--- src/rtl/common_pkg.sv ---
`default_nettype none
// ============================================================================
// Module      : common_pkg
// Description : Shared definitions for the pipeline register chain. Provides
//               the default PC width and the stage-slot indices used to
//               address stall_i, flush_i, stage_valid_o and stage_pc_o.
// Revision    : 1.0 - initial release
// ============================================================================
package common_pkg;

    localparam int XLEN = 32;

    // Slot index of each inter-stage register in the default 4-slot chain.
    typedef enum logic [1:0] {
        IF_ID  = 2'd0,
        ID_EX  = 2'd1,
        EX_MEM = 2'd2,
        MEM_WB = 2'd3
    } pipe_stage_e;

endpackage : common_pkg
`default_nettype wire

--- src/rtl/pipeline_reg_chain_pipe_slot.sv ---
`default_nettype none
// ============================================================================
// Module      : pipe_slot
// Description : One pipeline register slot: valid bit, PC and opaque payload.
//               Sequencing decisions (move/feed/flush) are made by the chain.
// Ports       : clk, rst      - clock, synchronous active-high reset
//               move_i        - slot content is replaced this cycle
//               feed_i        - upstream entry is handed to this slot
//               flush_i       - kill the slot and its incoming entry
//               pc_i/payload_i- incoming entry
//               valid_o/pc_o/payload_o - current slot content
// Revision    : 1.0 - initial release
// ============================================================================
module pipe_slot
    import common_pkg::*;
#(
    parameter int XLEN      = 32,
    parameter int PAYLOAD_W = 128
) (
    input  logic                 clk,
    input  logic                 rst,
    input  logic                 move_i,
    input  logic                 feed_i,
    input  logic                 flush_i,
    input  logic [XLEN-1:0]      pc_i,
    input  logic [PAYLOAD_W-1:0] payload_i,
    output logic                 valid_o,
    output logic [XLEN-1:0]      pc_o,
    output logic [PAYLOAD_W-1:0] payload_o
);

    logic                 valid_q, valid_d;
    logic [XLEN-1:0]      pc_q, pc_d;
    logic [PAYLOAD_W-1:0] payload_q, payload_d;
    logic                 load_w;

    always_comb begin
        load_w    = feed_i & ~flush_i;
        valid_d   = valid_q;
        pc_d      = pc_q;
        payload_d = payload_q;
        if (move_i) begin
            valid_d = load_w;
        end
        // Data only captures real entries so bubbles do not toggle the bus.
        if (load_w) begin
            pc_d      = pc_i;
            payload_d = payload_i;
        end
    end

    always_ff @(posedge clk) begin
        if (rst) begin
            valid_q   <= 1'b0;
            pc_q      <= '0;
            payload_q <= '0;
        end else begin
            valid_q   <= valid_d;
            pc_q      <= pc_d;
            payload_q <= payload_d;
        end
    end

    assign valid_o   = valid_q;
    assign pc_o      = pc_q;
    assign payload_o = payload_q;

endmodule : pipe_slot
`default_nettype wire

--- src/rtl/pipeline_reg_chain.sv ---
`default_nettype none
// ============================================================================
// Module      : pipeline_reg_chain
// Description : Chain of NUM_STAGES pipeline register slots with valid/ready
//               flow control, per-slot stall and per-slot flush.
// Ports       : in_valid/in_ready/in_pc/in_payload   - upstream handshake
//               out_valid/out_ready/out_pc/out_payload - downstream handshake
//               stall_i/flush_i  - per-slot hold and kill requests
//               stage_valid_o/stage_pc_o - per-slot observation
//               hold_cnt_o/flush_cnt_o   - performance counters
// Config      : PIPE_PERF_CNT_EN - when defined, adds the two 32-bit
//               performance counter ports and their logic.
// Revision    : 1.0 - initial release
// ============================================================================
module pipeline_reg_chain
    import common_pkg::*;
#(
    parameter int NUM_STAGES = 4,
    parameter int XLEN       = common_pkg::XLEN,
    parameter int PAYLOAD_W  = 128
) (
    input  logic                       clk,
    input  logic                       rst,
    input  logic                       in_valid,
    output logic                       in_ready,
    input  logic [XLEN-1:0]            in_pc,
    input  logic [PAYLOAD_W-1:0]       in_payload,
    input  logic [NUM_STAGES-1:0]      stall_i,
    input  logic [NUM_STAGES-1:0]      flush_i,
    output logic                       out_valid,
    input  logic                       out_ready,
    output logic [XLEN-1:0]            out_pc,
    output logic [PAYLOAD_W-1:0]       out_payload,
    output logic [NUM_STAGES-1:0]      stage_valid_o,
    output logic [NUM_STAGES*XLEN-1:0] stage_pc_o
`ifdef PIPE_PERF_CNT_EN
    ,
    output logic [31:0]                hold_cnt_o,
    output logic [31:0]                flush_cnt_o
`endif
);

    logic [NUM_STAGES-1:0] valid_w;
    logic [NUM_STAGES-1:0] dn_w;
    logic [NUM_STAGES-1:0] leave_w;
    logic [NUM_STAGES-1:0] move_w;
    logic [NUM_STAGES-1:0] feed_w;
    logic [XLEN-1:0]       pc_w      [NUM_STAGES];
    logic [PAYLOAD_W-1:0]  payload_w [NUM_STAGES];
    logic [XLEN-1:0]       up_pc_w   [NUM_STAGES];
    logic [PAYLOAD_W-1:0]  up_pay_w  [NUM_STAGES];

    // Readiness ripples from the output end back to the input, so slots are
    // evaluated tail-first: a slot may move only if its successor moves.
    always_comb begin
        dn_w    = '0;
        leave_w = '0;
        move_w  = '0;
        feed_w  = '0;
        dn_w[NUM_STAGES-1]    = out_ready;
        leave_w[NUM_STAGES-1] = valid_w[NUM_STAGES-1] & ~stall_i[NUM_STAGES-1]
                              & ~flush_i[NUM_STAGES-1] & dn_w[NUM_STAGES-1];
        move_w[NUM_STAGES-1]  = flush_i[NUM_STAGES-1] | ~valid_w[NUM_STAGES-1]
                              | leave_w[NUM_STAGES-1];
        for (int k = NUM_STAGES - 2; k >= 0; k--) begin
            dn_w[k]    = move_w[k+1];
            leave_w[k] = valid_w[k] & ~stall_i[k] & ~flush_i[k] & dn_w[k];
            // A flushed slot always moves so upstream drains into it.
            move_w[k]  = flush_i[k] | ~valid_w[k] | leave_w[k];
        end
        feed_w[0] = in_valid & move_w[0];
        for (int k = 1; k < NUM_STAGES; k++) begin
            feed_w[k] = leave_w[k-1];
        end
    end

    generate
        for (genvar k = 0; k < NUM_STAGES; k++) begin : g_slot
            if (k == 0) begin : g_head
                assign up_pc_w[k]  = in_pc;
                assign up_pay_w[k] = in_payload;
            end else begin : g_body
                assign up_pc_w[k]  = pc_w[k-1];
                assign up_pay_w[k] = payload_w[k-1];
            end

            pipe_slot #(
                .XLEN      (XLEN),
                .PAYLOAD_W (PAYLOAD_W)
            ) u_slot (
                .clk       (clk),
                .rst       (rst),
                .move_i    (move_w[k]),
                .feed_i    (feed_w[k]),
                .flush_i   (flush_i[k]),
                .pc_i      (up_pc_w[k]),
                .payload_i (up_pay_w[k]),
                .valid_o   (valid_w[k]),
                .pc_o      (pc_w[k]),
                .payload_o (payload_w[k])
            );

            assign stage_pc_o[k*XLEN +: XLEN] = pc_w[k];
        end
    endgenerate

    assign in_ready      = move_w[0];
    assign stage_valid_o = valid_w;
    assign out_valid     = valid_w[NUM_STAGES-1] & ~stall_i[NUM_STAGES-1]
                         & ~flush_i[NUM_STAGES-1];
    assign out_pc        = pc_w[NUM_STAGES-1];
    assign out_payload   = payload_w[NUM_STAGES-1];

`ifdef PIPE_PERF_CNT_EN
    logic [31:0] hold_cnt_q, hold_cnt_d;
    logic [31:0] flush_cnt_q, flush_cnt_d;

    // Counters wrap naturally at 32 bits.
    always_comb begin
        hold_cnt_d  = hold_cnt_q + {31'd0, in_valid & ~in_ready};
        flush_cnt_d = flush_cnt_q + {31'd0, |flush_i};
    end

    always_ff @(posedge clk) begin
        if (rst) begin
            hold_cnt_q  <= '0;
            flush_cnt_q <= '0;
        end else begin
            hold_cnt_q  <= hold_cnt_d;
            flush_cnt_q <= flush_cnt_d;
        end
    end

    assign hold_cnt_o  = hold_cnt_q;
    assign flush_cnt_o = flush_cnt_q;
`endif

endmodule : pipeline_reg_chain
`default_nettype wire
--- config.mk ---
export PLATFORM = ihp-sg13g2
export DESIGN_NAME = pipeline_reg_chain
export DESIGN_NICKNAME = d
export VERILOG_FILES = /design/src/rtl/common_pkg.sv /design/src/rtl/pipeline_reg_chain_pipe_slot.sv /design/src/rtl/pipeline_reg_chain.sv
export SDC_FILE = /design/constraint.sdc
export NUM_CORES = 1
export LEC_CHECK = 0
export BUFFER_PORTS_ARGS = -buffer_cell sg13g2_buf_1
export CORE_MARGIN = 30
export CORE_UTILIZATION = 52
export DETAILED_ROUTE_END_ITERATION = 10
export PLACE_DENSITY_LB_ADDON = 0.08
export SYNTH_ARGS = -nofsm -noshare
export SYNTH_HDL_FRONTEND = slang
export SYNTH_SLANG_ARGS = --single-unit
--- constraint.sdc ---
create_clock -name clk -period 1.25 [get_ports clk]
set_input_delay 0.0625 -clock clk [delete_from_list [all_inputs] [get_ports clk]]
set_output_delay 0.0625 -clock clk [all_outputs]
set_load 0.005 [all_outputs]
==> results.md, run 1 <==
- Slew HR: 89.3%
- Yosys top cell by area: dfrbpq_1
- TritonCTS Buffers: 98
- Cell Pwr Density: 610 nW/µm²
- IO Port Bufs: 465
- Sink Count: 644
- Cell Area, Synth: 53,700 µm²
- Initial antenna violation count: 0
- Gr ovfl total: 0
- Multi-input logic area: 21,800 µm²
- Sequential share of the synthesized area: 58.8%
- Post-route insts no fill: 4,483
- Vias in the first global route: 24.7k
- CTS tree: done
- Skew final: 0.0103 ns
- Gr usage total: 10.6%
- Starting density of the core: 52.7%
- Max-Cap Viols: 0
- Yosys Warn Count: 1
- Switching share of total power: 15.1%
- Placer Congestion: 0.570
- Hold slack: 0.0585 ns
- Clk pwr share: 38.7%
- Total wire length: 124 mm
- Sw power: 7.56 mW
- Routed length on Metal3: 49.2 mm
- First-pass GRT wire length: 180 mm
- Seq pwr share: 56.5%
- Layout net count: 4,641
- Tmin final: 1.37 ns
- Worst EP required: 1.47 ns
- Status: complete, but fails checks
- Main combinational cell family by area after synthesis: simple AND/OR/NAND/NOR gates
- Worst path arrival time: 1.59 ns
- Post-placement cell count: 4,135
- Worst Path Max Fanout: 5
- Final setup viols: 423
- # DRC: 0
- Unrepaired setup endpoints after global routing: yes
- Synth unique cells: 26
- Pint: 42.6 mW
- #FFs+latches synth: 644
- Post-route worst setup slack: -0.121 ns
- CTS H-tree depth: 4
- Share of layout cells above drive strength 1: 40.8%
- N_diodes: 0
- Final ANT Viol Nets: 0
- Compound-Gate Fraction of Synth Area: 12.7%
- Multiplexer area fraction after synthesis: 0%
- F_max: 730 MHz
- Mapped Avg Cell Area: 18.8 µm²
- Max Slew Vio Count: 0
- VDD IR max: 0.0281 V
- Failing checks: fanout limit, setup timing
- IO Pins: 466
- Max clock buf depth: 3
- Core area: 102,000 µm²
- Commonest cells after routing, fill and taps aside: nand2_2, tiehi, dfrbpq_1, buf_1, a21oi_2
- Crit path capture type: flip-flop
- CP Class: flip-flop to flip-flop
- Worst slew pin tran: 0.267 ns
- DR vias: 23.3k
- Top-area cell type share of the netlist area: 58.8%
- Metal2 WL: 70.8 mm
- Max-fanout violation count: 1
- Die width: 381 µm
- Combinational Power Share: 4.8%
- Die Height: 381 µm
- Wirelength per Cell: 27.7 µm
- Leakage Power: 2100 nW
- Full die area: 145,000 µm²
- Synth Instances: 2,853
- Clock slew at reported path FFs: 0.03 ns
- Layout Area Growth over Synthesis: 53.2%
- Min-delay worst type: input port to flip-flop
- Fillers: 3,507
- Commonest non-fill, non-tap cell in the layout: nand2_2
- Critical path launch point type: flip-flop
- 1st-pass router iterations: 5
- Clk Tree Root Cell: buf_16
- Simple logic cell fraction of the synthesized area: 20.7%
- Initial drt markers: 1,069
- Tap cells: 0
- Post-synthesis xor/xnor area fraction: 0%
- Detailed Place HPWL: 90.8 mm
- Vias/cell: 5.21
- Rows: 84
- Tcrit/Tclk final: 110%
- Clk Latency, worst-skew pair: 0.34 ns
- Ranking of synthesized cells by area: dfrbpq_1, nand2_1, a21oi_1, a21oi_2, nand2b_2
- Seq. cell area: 31,600 µm²
- Pin count of the biggest net entering global routing: 17
- Metal4 WL post-DR: 4.02 mm
- Hold Violations, Final: 0
-- final cells by class --
cell class	count	area share, %
Clock buffer	113	6.23
Clock inverter	1	0.0132
Inverter	3	0.0199
Multi-Input combinational cell	1951	26.5
Sequential cell	644	38.4
Tie cell	644	5.68
Timing Repair Buffer	1127	23.2
-- critical path: stages, from the launching register on --
cell      delay [ns]
dfrbpq_2        0.19
nand2b_2        0.07
nor4_2          0.18
a221oi_1        0.11
buf_2           0.14
buf_8           0.09
buf_2           0.08
buf_8           0.08
buf_1           0.09
nand2b_2        0.13
a21oi_2         0.08
-- sequential cells by signal, summed over array words and instances (netlist names) --
| signal | cells |
|---|---|
| g_slot.u_slot.payload_o | 512 |
| g_slot.u_slot.valid_o | 4 |
| g_slot.u_slot.pc_o | 128 |
-- cell families after synthesis --
family | count (synthesis)
DFF | 644
and+or+nand+nor | 1297
AOI/OAI and AO/OA | 654
other | 1
buffers and inverters | 257
-- power groups by stage --
| stage | sequential [mW] | combinational, mW | clock (mW) |
|---|---|---|---|
| finish | 28.4 | 2.39 | 19.4 |
| global placement | 28.5 | 1.52 | 0 |
| CTS | 28.3 | 2.12 | 19.6 |
| global route | 28.4 | 2.56 | 20.3 |
| floorplan | 28.5 | 1.15 | 0 |
| detailed placement | 28.6 | 1.56 | 0 |
-- cell usage after synthesis, drive strengths merged --
cell,number
nand2,1122
a21oi,646
dfrbpq,644
buf,254
nand2b,165
a21o,4
inv,3
nor2b,3
a22oi,2
nor2,2
or3,2
a221oi,1
nor3,1
nor4,1
o21ai,1
or2,1
tiehi,1
-- metrics by stage --
step / utilization (%) / TNS [ns] / setup slack [ns] / power, mW / instance area (µm²)
3_5_place_dp: 62.4 / -29.94 / -0.190 / 30.1 / 63500
5_1_grt: 80.8 / -66.84 / -0.198 / 51.2 / 82200
4_1_cts: 75.5 / -15.52 / -0.0832 / 50.0 / 76900
6_report: 80.8 / -15.37 / -0.121 / 50.2 / 82200
2_1_floorplan: - / 0 / 0.0525 / 29.7 / 58400
3_3_place_gp: 62.4 / -14.75 / -0.121 / 30.1 / 63500
-- per-layer routing --
| metal | global-route usage (%) | vias up | share of wire, % |
|---|---|---|---|
| Metal1 | - | 12400 | - |
| Metal2 | 27.5 | 10600 | 57 |
| Metal3 | 15.6 | 371 | 40 |
| Metal4 | 0.628 | 4 | 3.2 |
| Metal5 | 0 | - | 0.042 |
-- final timing paths --
path	start	to	slack, ns	cells past startpoint
setup reg to reg	g_slot[1].u_slot.valid_o$_SDFFE_PP0P_	g_slot[0].u_slot.pc_o[18]$_SDFFE_PP0P_	-0.12	10
hold / removal	flush_i[0]	g_slot[1].u_slot.valid_o$_SDFFE_PP0P_	0.06	4
setup / recovery	g_slot[1].u_slot.valid_o$_SDFFE_PP0P_	g_slot[0].u_slot.pc_o[18]$_SDFFE_PP0P_	-0.12	10
hold reg to reg	g_slot[1].u_slot.payload_o[37]$_SDFFE_PP0P_	g_slot[2].u_slot.payload_o[37]$_SDFFE_PP0P_	0.29	2
-- timing repair --
item / 4_1_cts / 5_1_grt
setup buffers: 28 / 49
hold buffers: 166 / 0
endpoints found under the hold margin: 163 / 0
gates resized for setup: 646 / 720
setup endpoints to repair: 565 / 641
pin swaps: 214 / 291
No activity file was read; power rests on OpenSTA's default activity.
==> run 2, diff against run 1 <==
- MAX_ROUTING_LAYER: unset -> Metal4
==> results.md, run 2 (synthesized netlist as in run 1, its figures left out) <==
- Overall power: 50.2 mW (about the same)
- Final setup viols: 513 (was 423)
- Die Height: 381 µm (unchanged)
- Final ANT Viol Nets: 0 (unchanged)
- Worst slew pin tran: 0.271 ns (was 0.267 ns)
- Commonest non-fill, non-tap cell in the layout: nand2_2 (unchanged)
- Max clock buf depth: 3 (unchanged)
- GR Layer Usage Metal2: 27.5% (about the same)
- Share of layout cells above drive strength 1: 44.2% (was 40.8%)
- Clock slew at reported path FFs: 0.02 ns (was 0.03 ns)
- Max Slew Vio Count: 0 (unchanged)
- Failing checks: fanout limit, setup timing (unchanged)
- Max-fanout violation count: 1 (unchanged)
- Routing usage on Metal4: 0.701% (was 0.628%)
- Global routing's busiest layer: Metal2 (unchanged)
- Gr ovfl total: 0 (unchanged)
- Metal3 usage: 15.6% (about the same)
- Vias/cell: 5.23 (was 5.21)
- Starting density of the core: 52.7% (unchanged)
- Layout Area Growth over Synthesis: 54.9% (was 53.2%)
- Clk Latency, worst-skew pair: 0.35 ns (was 0.34 ns)
- Placer Congestion: 0.716 (was 0.570)
- Layout net count: 4,648 (was 4,641)
- Max FFs per register: 512 (unchanged)
- Rows: 84 (unchanged)
- Critical path launch point type: flip-flop (unchanged)
- Post-route worst setup slack: -0.122 ns (was -0.121 ns)
- Wirelength per Cell: 28.1 µm (was 27.7 µm)
- Max-Cap Viols: 0 (unchanged)
- Total wire length: 126 mm (was 124 mm)
- Die width: 381 µm (unchanged)
- TritonCTS Buffers: 98 (unchanged)
- CTS H-tree depth: 4 (unchanged)
- F_max: 729 MHz (was 730 MHz)
- Vias in the first global route: 24.9k (was 24.7k)
- Core area: 102,000 µm² (unchanged)
- 1st-pass router iterations: 5 (unchanged)
- Final Util: 81.7% (was 80.8%)
- First-pass GRT wire length: 180 mm (about the same)
- Sink Count: 644 (unchanged)
- Commonest cells after routing, fill and taps aside: nand2_2, tiehi, dfrbpq_1, buf_1, a21oi_2 (unchanged)
- DR vias: 23.5k (was 23.3k)
- # DRC: 0 (unchanged)
- Crit path capture type: flip-flop (unchanged)
- Worst path arrival time: 1.59 ns (about the same)
- VDD IR max: 0.0280 V (was 0.0281 V)
- CP Class: flip-flop to flip-flop (unchanged)
- Hold Violations, Final: 0 (unchanged)
- Hold slack: 0.0525 ns (was 0.0585 ns)
- Full die area: 145,000 µm² (unchanged)
- Tap cells: 0 (unchanged)
- Fillers: 3,397 (was 3,507)
- Clk Tree Root Cell: buf_16 (unchanged)
- Unrepaired setup endpoints after global routing: yes (unchanged)
- Initial antenna violation count: 0 (unchanged)
- Worst EP required: 1.46 ns (was 1.47 ns)
- Cell Pwr Density: 603 nW/µm² (was 610 nW/µm²)
- Initial drt markers: 1,170 (was 1,069)
- Worst Path Max Fanout: 8 (was 5)
- Detailed Place HPWL: 90.8 mm (unchanged)
- Pin count of the biggest net entering global routing: 17 (unchanged)
- Slew HR: 89.2% (was 89.3%)
- N_diodes: 0 (unchanged)
- Tmin final: 1.37 ns (about the same)
- Leakage Power: 2070 nW (was 2100 nW)
- CTS tree: done (unchanged)
- Min-delay worst type: input port to flip-flop (unchanged)
- Status: complete, but fails checks (unchanged)
- Skew final: 0.0133 ns (was 0.0103 ns)
- IO Pins: 466 (unchanged)
- Tcrit/Tclk final: 110% (about the same)
- IO Port Bufs: 465 (unchanged)
- Gr usage total: 14.7% (was 10.6%)
## run 2: cell types whose count changed in the layout (fill, tap and decap cells not counted), sizes merged
| cell | previous run | this run |
|---|---|---|
| buf | 1075 | 1082 |
## run 2: final timing paths
check | start | to | slack, ns | cells past startpoint
setup / recovery | g_slot[1].u_slot.valid_o$_SDFFE_PP0P_ | g_slot[0].u_slot.pc_o[28]$_SDFFE_PP0P_ | -0.12 | 10
hold reg to reg | g_slot[3].u_slot.payload_o[65]$_SDFFE_PP0P_ | g_slot[3].u_slot.payload_o[65]$_SDFFE_PP0P_ | 0.29 | 2
setup reg to reg | g_slot[1].u_slot.valid_o$_SDFFE_PP0P_ | g_slot[0].u_slot.pc_o[28]$_SDFFE_PP0P_ | -0.12 | 10
hold / removal | flush_i[0] | g_slot[1].u_slot.valid_o$_SDFFE_PP0P_ | 0.05 | 4
## run 2: repair_timing
item                       CTS  global route
setup endpoints to repair  565           641
hold endpoints to repair   163             0
pin swaps                  214           360
setup buffers               28            55
hold buffers               166             0
resized for setup          646           886
## run 2: metrics by stage
| stage | cells | setup slack, ns | TNS (ns) | instance area, µm² |
|---|---|---|---|---|
| floorplan | 3496 | 0.0525 | 0 | 58400 |
| global placement | 4134 | -0.121 | -14.75 | 63500 |
| finish | 4490 | -0.122 | -21.24 | 83200 |
| global route | 4490 | -0.222 | -79.24 | 83200 |
| detailed placement | 4135 | -0.190 | -29.94 | 63500 |
| CTS | 4442 | -0.0832 | -15.52 | 76900 |
## run 2: layout make-up
type                            instances  area (µm²)  share of cell area [%]
Tie cell                              644        4670                    5.62
Inverter                                3        16.3                  0.0196
Clock buffer                          113        5130                    6.16
Sequential cell                       644       31600                    37.9
Timing Repair Buffer                 1134       19400                    23.3
Clock inverter                          1        10.9                  0.0131
Multi-Input combinational cell       1951       22400                    27.0
## run 2: critical path, stage by stage (launching register included)
cell	delay (ns)
dfrbpq_2	0.19
nand2b_2	0.08
nor4_2	0.18
a221oi_1	0.11
buf_2	0.14
buf_8	0.09
buf_16	0.08
buf_8	0.09
buf_8	0.08
nand2b_2	0.11
a21oi_2	0.08
## run 2: routing by layer
layer / wire length (µm) / vias up
Metal1: - / 12400
Metal2: 71900 / 10700
Metal3: 49800 / 400
Metal4: 4430 / 0
Metal5: 0 / -
## run 2: power breakdown
part	internal, mW	switching (mW)	total, mW
clock	13.1	6.31	19.4
sequential	28.2	0.131	28.4
combinational	1.26	1.14	2.41
total	42.6	7.58	50.2
